$ cat src/rtl/sd_pkg.sv
// Shared SD-interface definitions: frame geometry, CRC7 polynomial,
// generator FSM states and commonly used command indices.
package sd_pkg;

    localparam int          FRAME_LEN = 48;
    localparam logic [6:0]  CRC7_POLY = 7'h09;

    localparam logic [5:0]  CMD0   = 6'd0;
    localparam logic [5:0]  CMD8   = 6'd8;
    localparam logic [5:0]  CMD55  = 6'd55;
    localparam logic [5:0]  ACMD41 = 6'd41;

    typedef enum logic [1:0] {
        IDLE,
        PREAMBLE,
        FRAME,
        DONE
    } gen_state_t;

endpackage

$ cat src/rtl/sd_crc7.sv
// Serial CRC7 (x^7 + x^3 + 1), one data bit per enabled cycle, MSB first.
// Shared by the command generator and the response checker.
module sd_crc7 (
    input  logic       clk,
    input  logic       rst_n,
    input  logic       clear,
    input  logic       enable,
    input  logic       data_bit,
    output logic [6:0] crc
);
    import sd_pkg::*;

    logic feedback;

    assign feedback = crc[6] ^ data_bit;

    always_ff @(posedge clk) begin
        if (!rst_n) begin
            crc <= '0;
        end else if (clear) begin
            crc <= '0;
        end else if (enable) begin
            crc <= {crc[5:0], 1'b0} ^ ({7{feedback}} & CRC7_POLY);
        end
    end

endmodule

$ cat src/rtl/cmd_generator.sv
// SD command generator: idle-high preamble followed by one 48-bit command
// frame shifted out MSB first on pin_out, with a done pulse at the end.
module cmd_generator #(
    parameter logic [5:0]  CMD_INDEX   = 6'd0,
    parameter logic [31:0] CMD_ARG     = 32'h0000_0000,
    parameter int          INIT_CLOCKS = 80
) (
    input  logic clk,
    input  logic rst_n,
    input  logic state,
    output logic pin_out,
    output logic busy,
    output logic done
);
    import sd_pkg::*;

    localparam logic [39:0] HEADER    = {2'b01, CMD_INDEX, CMD_ARG};
    localparam logic [9:0]  PRE_LOAD  = 10'(INIT_CLOCKS);
    localparam logic [5:0]  LAST_BIT  = 6'(FRAME_LEN - 1);
    localparam logic [5:0]  CRC_START = 6'd7;

    gen_state_t  fsm;
    logic        armed;
    logic [9:0]  pre_count;
    logic [5:0]  bit_idx;
    logic [39:0] hdr_shift;
    logic        crc_clear;
    logic        crc_en;
    logic [6:0]  crc;

    // The CRC absorbs each header bit on the same edge that puts it on pin_out,
    // so it is complete exactly when bit 7 (CRC MSB) is due.
    assign crc_clear = (fsm != FRAME);
    assign crc_en    = (fsm == FRAME) && (bit_idx > CRC_START);

    sd_crc7 u_crc (
        .clk      (clk),
        .rst_n    (rst_n),
        .clear    (crc_clear),
        .enable   (crc_en),
        .data_bit (hdr_shift[39]),
        .crc      (crc)
    );

    always_ff @(posedge clk) begin
        if (!rst_n) begin
            fsm       <= IDLE;
            armed     <= 1'b1;
            pre_count <= '0;
            bit_idx   <= LAST_BIT;
            hdr_shift <= HEADER;
            pin_out   <= 1'b1;
            busy      <= 1'b0;
            done      <= 1'b0;
        end else begin
            case (fsm)
                IDLE: begin
                    pin_out   <= 1'b1;
                    busy      <= 1'b0;
                    done      <= 1'b0;
                    pre_count <= PRE_LOAD;
                    bit_idx   <= LAST_BIT;
                    hdr_shift <= HEADER;
                    if (!state) begin
                        armed <= 1'b1;
                    end else if (armed) begin
                        armed <= 1'b0;
                        fsm   <= (INIT_CLOCKS == 0) ? FRAME : PREAMBLE;
                    end
                end
                PREAMBLE: begin
                    pin_out   <= 1'b1;
                    busy      <= 1'b1;
                    pre_count <= pre_count - 10'd1;
                    if (pre_count == 10'd1) begin
                        fsm <= FRAME;
                    end
                end
                FRAME: begin
                    busy    <= 1'b1;
                    bit_idx <= bit_idx - 6'd1;
                    if (bit_idx > CRC_START) begin
                        pin_out   <= hdr_shift[39];
                        hdr_shift <= {hdr_shift[38:0], 1'b0};
                    end else if (bit_idx != 6'd0) begin
                        pin_out <= crc[bit_idx[2:0] - 3'd1];
                    end else begin
                        pin_out <= 1'b1;
                        fsm     <= DONE;
                    end
                end
                DONE: begin
                    pin_out <= 1'b1;
                    busy    <= 1'b0;
                    done    <= 1'b1;
                    if (!state) begin
                        armed <= 1'b1;
                    end
                    fsm <= IDLE;
                end
                default: begin
                    fsm <= IDLE;
                end
            endcase
        end
    end

endmodule

$ cat config.mk
export PLATFORM = asap7
export DESIGN_NAME = cmd_generator
export DESIGN_NICKNAME = d
export VERILOG_FILES = /design/src/rtl/sd_pkg.sv /design/src/rtl/sd_crc7.sv /design/src/rtl/cmd_generator.sv
export SDC_FILE = /design/constraint.sdc
export NUM_CORES = 1
export LEC_CHECK = 0
export BUFFER_PORTS_ARGS = -buffer_cell BUFx4_ASAP7_75t_R
export CORE_MARGIN = 0.5
export CORE_UTILIZATION = 30
export CORNER = TC
export CTS_CLUSTER_DIAMETER = 20
export DETAILED_ROUTE_END_ITERATION = 12
export HOLD_SLACK_MARGIN = 2.0
export SYNTH_ARGS = -nofsm -noshare
export SYNTH_HDL_FRONTEND = slang
export SYNTH_SLANG_ARGS = --single-unit
$ cat constraint.sdc
# times in ps, capacitances in fF
create_clock -name clk -period 245 [get_ports clk]
set_input_delay 12.25 -clock clk [delete_from_list [all_inputs] [get_ports clk]]
set_output_delay 12.25 -clock clk [all_outputs]
set_load 1 [all_outputs]
Yosys cells after proc, flatten, opt, wreduce, memory -nomap -nowiden
Index checks and enable logic that the tools add are counted.
{ "classes": {"mux": 20, "bitwise": 3, "order_cmp": 2, "addsub": 3, "n_reduce_logical": 13, "eq_ne": 12} }
{ "ops": {"columns": ["op", "count"], "rows": [
  ["$pmux 40 s2", 1],
  ["$mux 40", 1],
  ["$pmux 10 s2", 1],
  ["$ne 2x2->1 const B", 7],
  ["$pmux 6 s2", 1],
  ["$eq 10x1->1 const B", 1],
  ["$mux 2", 5],
  ["$sub 10x1->10 const B", 1],
  ["$pmux 1 s2", 4],
  ["$pmux 2 s4", 1],
  ["$xor 7x4->7", 1],
  ["$gt 6x3->1 const B", 1],
  ["$reduce_bool 2->1", 3],
  ["$reduce_bool 6->1", 1],
  ["$reduce_or 2->1", 3],
  ["$sub 6x1->6 const B", 1],
  ["$mux 1", 5],
  ["$reduce_and 5->1", 1],
  ["$eq 2x2->1 const B", 2],
  ["$lt 3x4->1 const B", 1],
  ["$reduce_and 2->1", 2],
  ["$bmux 1 s3", 1],
  ["$reduce_or 3->1", 1],
  ["$sub 3x1->3 const B", 1],
  ["6 further kinds", 6]
]} }
{ "word_totals": {"wordCells": 62, "ff_bits": 69, "out_inout_bits": 3} }

Logic depth before layout (Yosys ltp)
Gate-level depths: netlist of run 1.
{ "depth": {"depth_word": 6, "mapped_depth": 6, "mapped_depth_nobuf": 5} }

Hierarchy
A second synthesis of run 1 with hierarchy kept.
{ "hier_totals": {"hier_cells": 180, "area_unflattened_um2": 23.620} }
{ "modules_own_cells": {"columns": ["module", "cells_each", "n_inst", "seq_area_each_um2", "area_per_inst_um2"], "rows": [
  ["cmd_generator", 144, 1, 6.998, 18.823],
  ["sd_crc7", 36, 1, 2.041, 4.797]
]} }

Worst setup path before layout of run 1
OpenSTA, ideal clock, no wires.
{ "synth_path": {"path_kind": "reg-to-reg", "start": "reg pre_count[0]", "end": "reg pre_count[9]", "arrival_time_ps": 210.5, "path_stages_with_launch": 6, "setup_slack_ps": 19.2, "setup_time_ps": 15.4, "t_required_ps": 229.6, "path_cell_list": "DFFHQNx1 > AND4x2 > AND2x4 > AND3x2 > XNOR2x1 > AND2x4"} }
{ "synth_between": {"elab_chain_cells": 2} }
{ "synth_rtl": {"columns": ["element", "line", "text"], "rows": [
  ["from (decl)", "cmd_generator.sv:24", "logic [9:0] pre_count;"],
  ["from (signal assigned)", "cmd_generator.sv:74", "pre_count <= pre_count - 10'd1;"],
  ["$sub 10x1->10", "cmd_generator.sv:74", null],
  ["$pmux 10 s2", "cmd_generator.sv:56", "case (fsm)"]
]} }
Every way passes these cells.
A chain may end at the register's enable or synchronous reset.

Worst setup path in the final report of run 1
{ "layout_path": {"start": "reg pre_count[2]", "end": "reg pre_count[9]"} }
The elaborated chain is that of the path after synthesis.

==> results.md, run 1 <==
- Port bufs: 5
- Syn_nets: 173
- Synth Instances: 170
- Clock latency on the worst-skew pair: 51 ps
- Worst R2R Path Depth: 5
- Final Hold Vio Count: 0
- Layout cell share with drive strength beyond 1: 43.3%
- Slew Limit Fails: 0
- Clock Path Buffers: 2
- WL final: 344 um
- Layout Area Growth over Synthesis: 18.8%
- Synth top area cells: DFFHQNx1 (41%), OA21x2 (7.9%), NAND2x1 (6.0%), OA211x2 (5.8%), AND3x1 (5.2%)
- GR Overflow Total: 0
- Router iterations before antenna repair: 2
- Placed cell count: 245
- Synth Cell Area: 22.0 um^2
- Yosys reg bits: 31
- R2r setup slk: 18 ps
- CTS sink cnt: 31
- Buf/Inv on CP: 0
- Delay-heaviest family, CP: simple AND/OR/NAND/NOR gates
- CTS Buf Count: 5
- Cell chain of the critical path: AND4x2, AND2x4, AND3x2, XNOR2x1, AND2x4
- Via count: 1,474
- Total track usage: 5.17%
- Setup_tns: 0 ps
- Commonest non-fill, non-tap cell in the layout: DFFHQNx1
- Max-cap violations: 0
- RSZ-0062 raised after global routing: false
- Initial core utilization: 31.0%
- Number of global-route vias before repair: 1,424
- WP data arrival: 271 ps
- Initial drt markers: 14
- Design Area, Final: 26.1 um^2
- Critical path class: flop to flop
- Core area: 71.0 um^2
- Syn Area/Cell: 0.129 um^2
- H-Tree Depth: 2
- DR WL/cell: 1.34 um
- Crit path max-delay cell type: DFFHQNx1
- Reg clk slew, reported paths: 32 ps
- Tcrit/Tclk final: 92.6%
- Most common cell on crit path: AND2x4
- Slew headroom: 84.1%
- Global-route wire length before repair: 585 um
- Hold depth: 4
- Post-synthesis sequential area ratio: 41.1%
- Yosys top cell area share: 41.1%
- Slowest stage delay, CP: 67 ps
- CTS tree: done
- Status: finished clean
- Hold Path Origin: state
- Residual DRC: 0
- CP Capture Type: flop
- Die H: 9.56 um
- Final setup violation count: 0
- R2R Path Start: pre_count[2]
- Setup Skew: 4.84 ps
- Final min period: 227 ps
- Yosys cell types: 29
- Largest net degree at the start of global routing: 14
- Fmax: 4410 MHz
- Worst-path maximum fanout: 8
- Max VDD drop: 2.04 mV
- Reg-to-reg endpoint: pre_count[9]
- DR vias/cell: 5.76
- Slew @ Worst Pin: 50.9 ps
- Die Span X: 9.56 um
- Rows: 31
- Hold EP: armed
- Nets: 196
- Pwr per Cell Area: 11,900 nW/um^2
- Placed instance area: 25.2 um^2
- Post-DRT Antenna Nets: 0
- DP HPWL: 250 um
- Diode count: 0
- Die area: 91.5 um^2
- Synth warn: 1
- Static Leak: 25.4 nW
- Crit path required time: 289 ps
- CP startpoint kind: flop
- CTS root buffer: BUFx2
- Final cell count without fillers: 256
- CTS resizes: 0
- Yosys top cell by area: DFFHQNx1
- Cts hold-fix bufs: 3
- I/O pin cnt: 6
- Commonest non-fill, non-tap cells in the layout: DFFHQNx1 (31), INVx1 (19), OA21x2 (17)
- Post-CTS setup buffer count: 0
- Min-delay worst type: input port to flop
- GPL Wtd Cong: 0.525
worst reg2reg max path: stages (launching register included):
cell      delay [ps]
DFFHQNx1          67
AND4x2            46
AND2x4            28
AND3x2            34
XNOR2x1           23
AND2x4            21
Yosys cell counts:
cell,number
BUFx2,4
AND4x1,2
XOR2x2,2
MAJx2,1
AND3x1,13
OAI21x1,4
AND4x2,2
DFFHQNx1,31
OA211x2,11
XNOR2x2,2
AND5x1,1
AO221x2,1
AOI21x1,4
AO22x1,2
INVx1,19
OR3x1,3
NAND2x1,15
INVx2,1
AND3x2,1
AND2x4,2
OR2x2,3
XNOR2x1,1
AO21x1,12
AND2x2,10
OA21x2,17
BUFx4f,1
NOR2x1,2
OAI22x1,1
BUFx3,2
area by class of cell:
| class | count | area [um^2] |
|---|---|---|
| clock buffers | 7 | 0.685 |
| well taps | 62 | 1.81 |
| multi-input cells | 112 | 11.5 |
| repair buffers | 23 | 2.16 |
| fillers | 349 | 44.8 |
| flip-flops and latches | 31 | 9.04 |
| inverters | 20 | 0.889 |
| clock inverters | 1 | 0.0729 |
kinds of logic (layout without fill, tap and decap cells):
family,count (synthesis),after routing,synth area share (%)
flip-flops,31,31,41.1
XOR/XNOR,5,5,3.71
buffers and inverters,27,51,6.69
AO/OA/AOI/OAI,52,52,25.3
adder cells (fa/ha/maj),1,1,0.596
AND/OR/NAND/NOR,54,54,22.6
through the flow:
step / util (%) / hold WS [ps] / setup slack (ps) / power [mW]
2_1_floorplan: - / 16.5 / 19.2 / 0.207
3_3_place_gp: 35.5 / 44.5 / 21.3 / 0.216
3_5_place_dp: 35.5 / 44.5 / 18.8 / 0.216
4_1_cts: 36.8 / 5.37 / 17.9 / 0.313
5_1_grt: 36.8 / 4.14 / 12.7 / 0.319
6_report: 36.8 / 6.46 / 18.1 / 0.311
sequential cells by signal, indices dropped and copies added (netlist names):
| name | cells |
|---|---|
| pre_count | 10 |
| u_crc.crc | 7 |
| bit_idx | 6 |
| fsm | 2 |
| hdr_shift | 2 |
| armed | 1 |
| busy | 1 |
| done | 1 |
| pin_out | 1 |
per-layer routing:
layer / share of wire (%) / up-vias / GRT usage (%) / wire, um
M1: - / 624 / - / -
M2: 44 / 805 / 11.3 / 151
M3: 50 / 34 / 10.4 / 172
M4: 3.5 / 11 / 1.79 / 12
M5: 1.7 / 0 / 1.63 / 6
M6: 0 / 0 / 0 / 0
M7: 0 / - / 0 / 0
report_power, final:
part | switching (mW) | total [mW] | internal [mW]
Combinational | 0.0238 | 0.0509 | 0.0271
Clock | 0.0538 | 0.101 | 0.0468
Sequential | 0.00387 | 0.159 | 0.155
Total | 0.0815 | 0.311 | 0.229
worst max-delay path by stage:
stage                 startpoint            to  cells after the start  slack (ps)
CTS                 pre_count[2]  pre_count[9]                      5          18
floorplan           pre_count[0]  pre_count[9]                      5          19
global route        pre_count[2]  pre_count[9]                      5          13
detailed placement  pre_count[2]  pre_count[9]                      5          19
global placement    pre_count[2]  pre_count[9]                      5          21
finish              pre_count[2]  pre_count[9]                      5          18
Power figures use the tool's default switching activity.
==> run 2: changes to the inputs <==
--- a/config.mk
+++ b/config.mk
@@ -12,6 +12,8 @@
 export CTS_CLUSTER_DIAMETER = 20
 export DETAILED_ROUTE_END_ITERATION = 12
 export HOLD_SLACK_MARGIN = 2.0
+export RECOVER_POWER = 25
+export SLEW_MARGIN = 40
 export SYNTH_ARGS = -nofsm -noshare
 export SYNTH_HDL_FRONTEND = slang
 export SYNTH_SLANG_ARGS = --single-unit
==> results.md, run 2 (synthesis results as in run 1) <==
- Global-route wire length before repair: 585 um (unchanged)
- Fmax: 4400 MHz (was 4410 MHz)
- Via count: 1,467 (was 1,474)
- Final setup violation count: 0 (unchanged)
- Max-cap violations: 0 (unchanged)
- Crit path required time: 289 ps (about the same)
- Commonest non-fill, non-tap cells in the layout: DFFHQNx1 (31), INVx1 (19), OA21x2 (17) (unchanged)
- Nets: 196 (unchanged)
- Sw Ratio: 26.2% (about the same)
- Worst slack, placed: 18.8 ps (unchanged)
- Largest reg by FF count: pre_count (unchanged)
- WL final: 342 um (was 344 um)
- P_int: 0.229 mW (about the same)
- CTS sink cnt: 31 (unchanged)
- Tot Pwr: 0.311 mW (about the same)
- Comb pwr share: 16.3% (was 16.4%)
- Die H: 9.56 um (unchanged)
- DP HPWL: 250 um (unchanged)
- Critical path class: flop to flop (unchanged)
- Final min period: 227 ps (about the same)
- DR vias/cell: 5.73 (was 5.76)
- CTS Buf Count: 5 (unchanged)
- Tcrit/Tclk final: 92.7% (was 92.6%)
- Slew headroom: 84.1% (about the same)
- Final Util: 36.7% (was 36.8%)
- Total track usage: 5.17% (unchanged)
- Router iterations before antenna repair: 3 (was 2)
- Largest net degree at the start of global routing: 14 (unchanged)
- Port bufs: 5 (unchanged)
- Rows: 31 (unchanged)
- Commonest non-fill, non-tap cell in the layout: DFFHQNx1 (unchanged)
- DR WL/cell: 1.34 um (about the same)
- Layout cell share with drive strength beyond 1: 43.3% (unchanged)
- Number of flip-flops in the largest register: 10 (unchanged)
- M3 GRT Util: 10.4% (unchanged)
- GPL Wtd Cong: 0.525 (unchanged)
- Max VDD drop: 2.04 mV (about the same)
- Initial drt markers: 14 (unchanged)
- Static Leak: 25.0 nW (was 25.4 nW)
- CTS root buffer: BUFx2 (unchanged)
- NetSw: 0.0814 mW (was 0.0815 mW)
- GRT Max-Usage Layer: M2 (unchanged)
- Die Span X: 9.56 um (unchanged)
- Top Registers: pre_count (10), u_crc.crc (7), bit_idx (6) (unchanged)
- Clock power frac: 32.4% (about the same)
- CP startpoint kind: flop (unchanged)
- H-Tree Depth: 2 (unchanged)
- Post-CTS setup buffer count: 0 (unchanged)
- Grt M4 use: 1.79% (unchanged)
- GR Overflow Total: 0 (unchanged)
- Die area: 91.5 um^2 (unchanged)
- Diode count: 0 (unchanged)
- Number of global-route vias before repair: 1,424 (unchanged)
- Final Hold Vio Count: 0 (unchanged)
- M2 GRT Util: 11.3% (unchanged)
- Final worst setup slack: 17.8 ps (was 18.1 ps)
- Cts hold-fix bufs: 3 (unchanged)
- Fill cells: 353 (was 349)
- Worst-path maximum fanout: 8 (unchanged)
- Slew @ Worst Pin: 50.9 ps (about the same)
- Status: finished clean (unchanged)
- RSZ-0062 raised after global routing: false (unchanged)
- WP data arrival: 271 ps (about the same)
- CP Capture Type: flop (unchanged)
- Layout Area Growth over Synthesis: 18.4% (was 18.8%)
- Residual DRC: 0 (unchanged)
- Clock latency on the worst-skew pair: 51 ps (about the same)
- Setup_tns: 0 ps (unchanged)
- Slew Limit Fails: 0 (unchanged)
- Post-DRT Antenna Nets: 0 (unchanged)
- Min-delay worst type: input port to flop (unchanged)
- Pwr per Cell Area: 11,900 nW/um^2 (about the same)
- Core area: 71.0 um^2 (unchanged)
- I/O pin cnt: 6 (unchanged)
- Reg clk slew, reported paths: 32 ps (about the same)
- Sequential Power Share: 51.3% (was 51.2%)
- Setup Skew: 4.79 ps (was 4.84 ps)
- Initial core utilization: 31.0% (unchanged)
- CTS resizes: 0 (unchanged)
- Clock Path Buffers: 2 (unchanged)
- CTS tree: done (unchanged)
-- run 2: cell count changes in the layout (fill, tap and decap cells not counted) --
cell,delta
BUFx3,-2
BUFx2,+3
BUFx6f,-1
-- run 2: final timing paths --
path	start	to	slack (ps)	cells past startpoint
setup / recovery	pre_count[2]	pre_count[9]	18	5
hold reg to reg	hdr_shift[38]	hdr_shift[38]	61	2
setup reg to reg	pre_count[2]	pre_count[9]	18	5
hold / removal	state	armed	6	4
-- run 2: power by group through the flow --
stage	clock (mW)	combinational (mW)	sequential (mW)
after floorplan	0	0.0406	0.166
after global placement	0	0.0502	0.166
after detailed placement	0	0.0503	0.166
after CTS	0.102	0.0514	0.159
after global routing	0.106	0.0531	0.160
final	0.101	0.0507	0.159
-- run 2: routing by layer --
metal | share of wire [%] | wire (um)
M7 | 0 | 0
M6 | 0 | 0
M5 | 1.8 | 6
M4 | 4.1 | 14
M3 | 50 | 172
M2 | 44 | 149
-- run 2: metrics by stage --
| step | std cells | instance area (um^2) | hold WS (ps) |
|---|---|---|---|
| final | 256 | 26.0 | 6.49 |
| after global routing | 256 | 26.0 | 4.14 |
| after CTS | 256 | 26.1 | 5.37 |
| after detailed placement | 245 | 25.2 | 44.5 |
| after global placement | 245 | 25.2 | 44.5 |
| after floorplan | 170 | 22.0 | 16.5 |
-- run 2: worst max-delay path, stage by stage, from the launching register on --
cell and delay [ps]:
DFFHQNx1 67, AND4x2 45, AND2x4 28, AND3x2 33
XNOR2x1 23, AND2x4 21
-- run 2: final cells by class --
type	count	area, um^2	area share [%]
clock buffer	7	0.685	2.63
clock inverter	1	0.0729	0.280
inverter	20	0.889	3.42
multi-input combinational	112	11.5	44.1
sequential	31	9.04	34.7
tap	62	1.81	6.94
timing repair buffer	23	2.06	7.89
==> run 3: changes to the inputs <==
==> constraint.sdc (replaced) <==
# times in ps, capacitances in fF
create_clock -name clk -period 240 [get_ports clk]
set_input_delay 12 -clock clk [delete_from_list [all_inputs] [get_ports clk]]
set_output_delay 12 -clock clk [all_outputs]
set_load 1 [all_outputs]
==> results.md, run 3 (synthesis results as in run 1) <==
- Reg clk slew, reported paths: 30 ps (was 32 ps)
- Setup_tns: 0 ps (unchanged)
- Port bufs: 5 (unchanged)
- Static Leak: 25.2 nW (was 25.0 nW)
- Post-CTS setup buffer count: 0 (unchanged)
- Layout cell share with drive strength beyond 1: 43.0% (was 43.3%)
- Total track usage: 5.23% (was 5.17%)
- Slowest stage delay, CP: 64 ps (was 67 ps)
- Post-DRT Antenna Nets: 0 (unchanged)
- WP data arrival: 265 ps (was 271 ps)
- Via count: 1,471 (was 1,467)
- WL final: 351 um (was 342 um)
- Cell chain of the critical path: AND4x2, AND2x4, AND3x2, XNOR2x1, AND2x4 (unchanged)
- Crit path max-delay cell type: DFFHQNx1 (unchanged)
- CTS tree: done (unchanged)
- Clock latency on the worst-skew pair: 51 ps (about the same)
- Slew @ Worst Pin: 77.9 ps (was 50.9 ps)
- Final worst setup slack: 13.8 ps (was 17.8 ps)
- Die area: 91.5 um^2 (unchanged)
- Layout Area Growth over Synthesis: 18.4% (unchanged)
- Status: finished clean (unchanged)
- CTS sink cnt: 31 (unchanged)
- GPL Wtd Cong: 0.523 (was 0.525)
- Nets: 196 (unchanged)
- Max VDD drop: 2.28 mV (was 2.04 mV)
- GR Overflow Total: 0 (unchanged)
- H-Tree Depth: 2 (unchanged)
- Most common cell on crit path: AND2x4 (unchanged)
- Die H: 9.56 um (unchanged)
- CP Capture Type: flop (unchanged)
- CP startpoint kind: flop (unchanged)
- Initial core utilization: 31.0% (unchanged)
- CTS resizes: 0 (unchanged)
- Die Span X: 9.56 um (unchanged)
- Final Hold Vio Count: 0 (unchanged)
- Worst slack, placed: 17.9 ps (was 18.8 ps)
- Number of global-route vias before repair: 1,381 (was 1,424)
- Critical path class: flop to flop (unchanged)
- DR vias/cell: 5.77 (was 5.73)
- Final setup violation count: 0 (unchanged)
- Number of flip-flops in the largest register: 10 (unchanged)
- Min-delay worst type: input port to flop (unchanged)
- Commonest non-fill, non-tap cell in the layout: DFFHQNx1 (unchanged)
- Commonest non-fill, non-tap cells in the layout: DFFHQNx1 (31), INVx1 (19), OA21x2 (17) (unchanged)
- Setup Skew: 4.99 ps (was 4.79 ps)
- DP HPWL: 252 um (was 250 um)
- Clock Path Buffers: 2 (unchanged)
- Max-cap violations: 0 (unchanged)
- Initial drt markers: 29 (was 14)
- Rows: 31 (unchanged)
- Fmax: 4420 MHz (was 4400 MHz)
- Core area: 71.0 um^2 (unchanged)
- Final min period: 226 ps (was 227 ps)
- Worst-path maximum fanout: 8 (unchanged)
- Tcrit/Tclk final: 94.2% (was 92.7%)
- Router iterations before antenna repair: 2 (was 3)
- Largest reg by FF count: pre_count (unchanged)
- I/O pin cnt: 6 (unchanged)
- RSZ-0062 raised after global routing: false (unchanged)
- Pwr per Cell Area: 12,000 nW/um^2 (was 11,900 nW/um^2)
- Diode count: 0 (unchanged)
- Slew Limit Fails: 0 (unchanged)
- Crit path required time: 279 ps (was 289 ps)
- Residual DRC: 0 (unchanged)
- CTS root buffer: BUFx2 (unchanged)
- Largest net degree at the start of global routing: 14 (unchanged)
- Top Registers: pre_count (10), u_crc.crc (7), bit_idx (6) (unchanged)
- CTS Buf Count: 5 (unchanged)
- Slew headroom: 75.6% (was 84.1%)
- Global-route wire length before repair: 589 um (was 585 um)
- DR WL/cell: 1.38 um (was 1.34 um)
run 3: cell count changes in the layout (fill, tap and decap cells not counted):
cell	change
INVx3	-1
BUFx2	-1
BUFx6f	+1
run 3: repair_timing:
action / CTS / global route
hold buffers: 3 / 0
endpoints found under the hold margin: 8 / 0
setup endpoints to repair: 0 / 0
run 3: power breakdown:
group | switching [mW] | internal, mW
clock | 0.0517 | 0.0462
combinational | 0.0236 | 0.0277
sequential | 0.00489 | 0.159
total | 0.0803 | 0.233
run 3: layout make-up:
| cell class | count | area [um^2] |
|---|---|---|
| clock buffer | 7 | 0.685 |
| fill | 349 | 44.9 |
| inverter | 20 | 0.889 |
| tap | 62 | 1.81 |
| sequential | 31 | 9.04 |
| timing repair buffer | 23 | 2.13 |
| multi-input combinational | 112 | 11.5 |
run 3: path summary, 6_finish.rpt:
kind                               startpoint             to  slack, ps  cells past startpoint
worst max-delay path             pre_count[3]   pre_count[9]         14                      5
worst min-delay path                    state          armed          8                      4
worst max register to register   pre_count[3]   pre_count[9]         14                      5
worst min register to register  hdr_shift[38]  hdr_shift[38]         63                      2
run 3: worst max-delay path: cells and delay by family (launching register included):
family / cells / cell delay, ps
flops: 1 / 64
xor+xnor: 1 / 24
simple gates: 4 / 127
run 3: metrics by stage:
step / hold slack (ps) / power, mW / cell area [um^2] / utilization [%] / cells
2_1_floorplan: 16.3 / 0.211 / 22.0 / - / 170
3_3_place_gp: 44.5 / 0.221 / 25.2 / 35.5 / 245
3_5_place_dp: 44.5 / 0.221 / 25.2 / 35.5 / 245
4_1_cts: 6.28 / 0.316 / 26.1 / 36.7 / 255
5_1_grt: 4.23 / 0.322 / 26.0 / 36.7 / 255
6_report: 7.77 / 0.313 / 26.0 / 36.7 / 255
run 3: routing by layer:
metal / vias up / GRT usage (%) / wire length [um]
M3: 28 / 10.4 / 173
M2: 809 / 11.5 / 160
M7: - / 0 / 0
M1: 623 / - / -
M4: 11 / 1.79 / 11
M6: 0 / 0 / 0
M5: 0 / 1.63 / 6
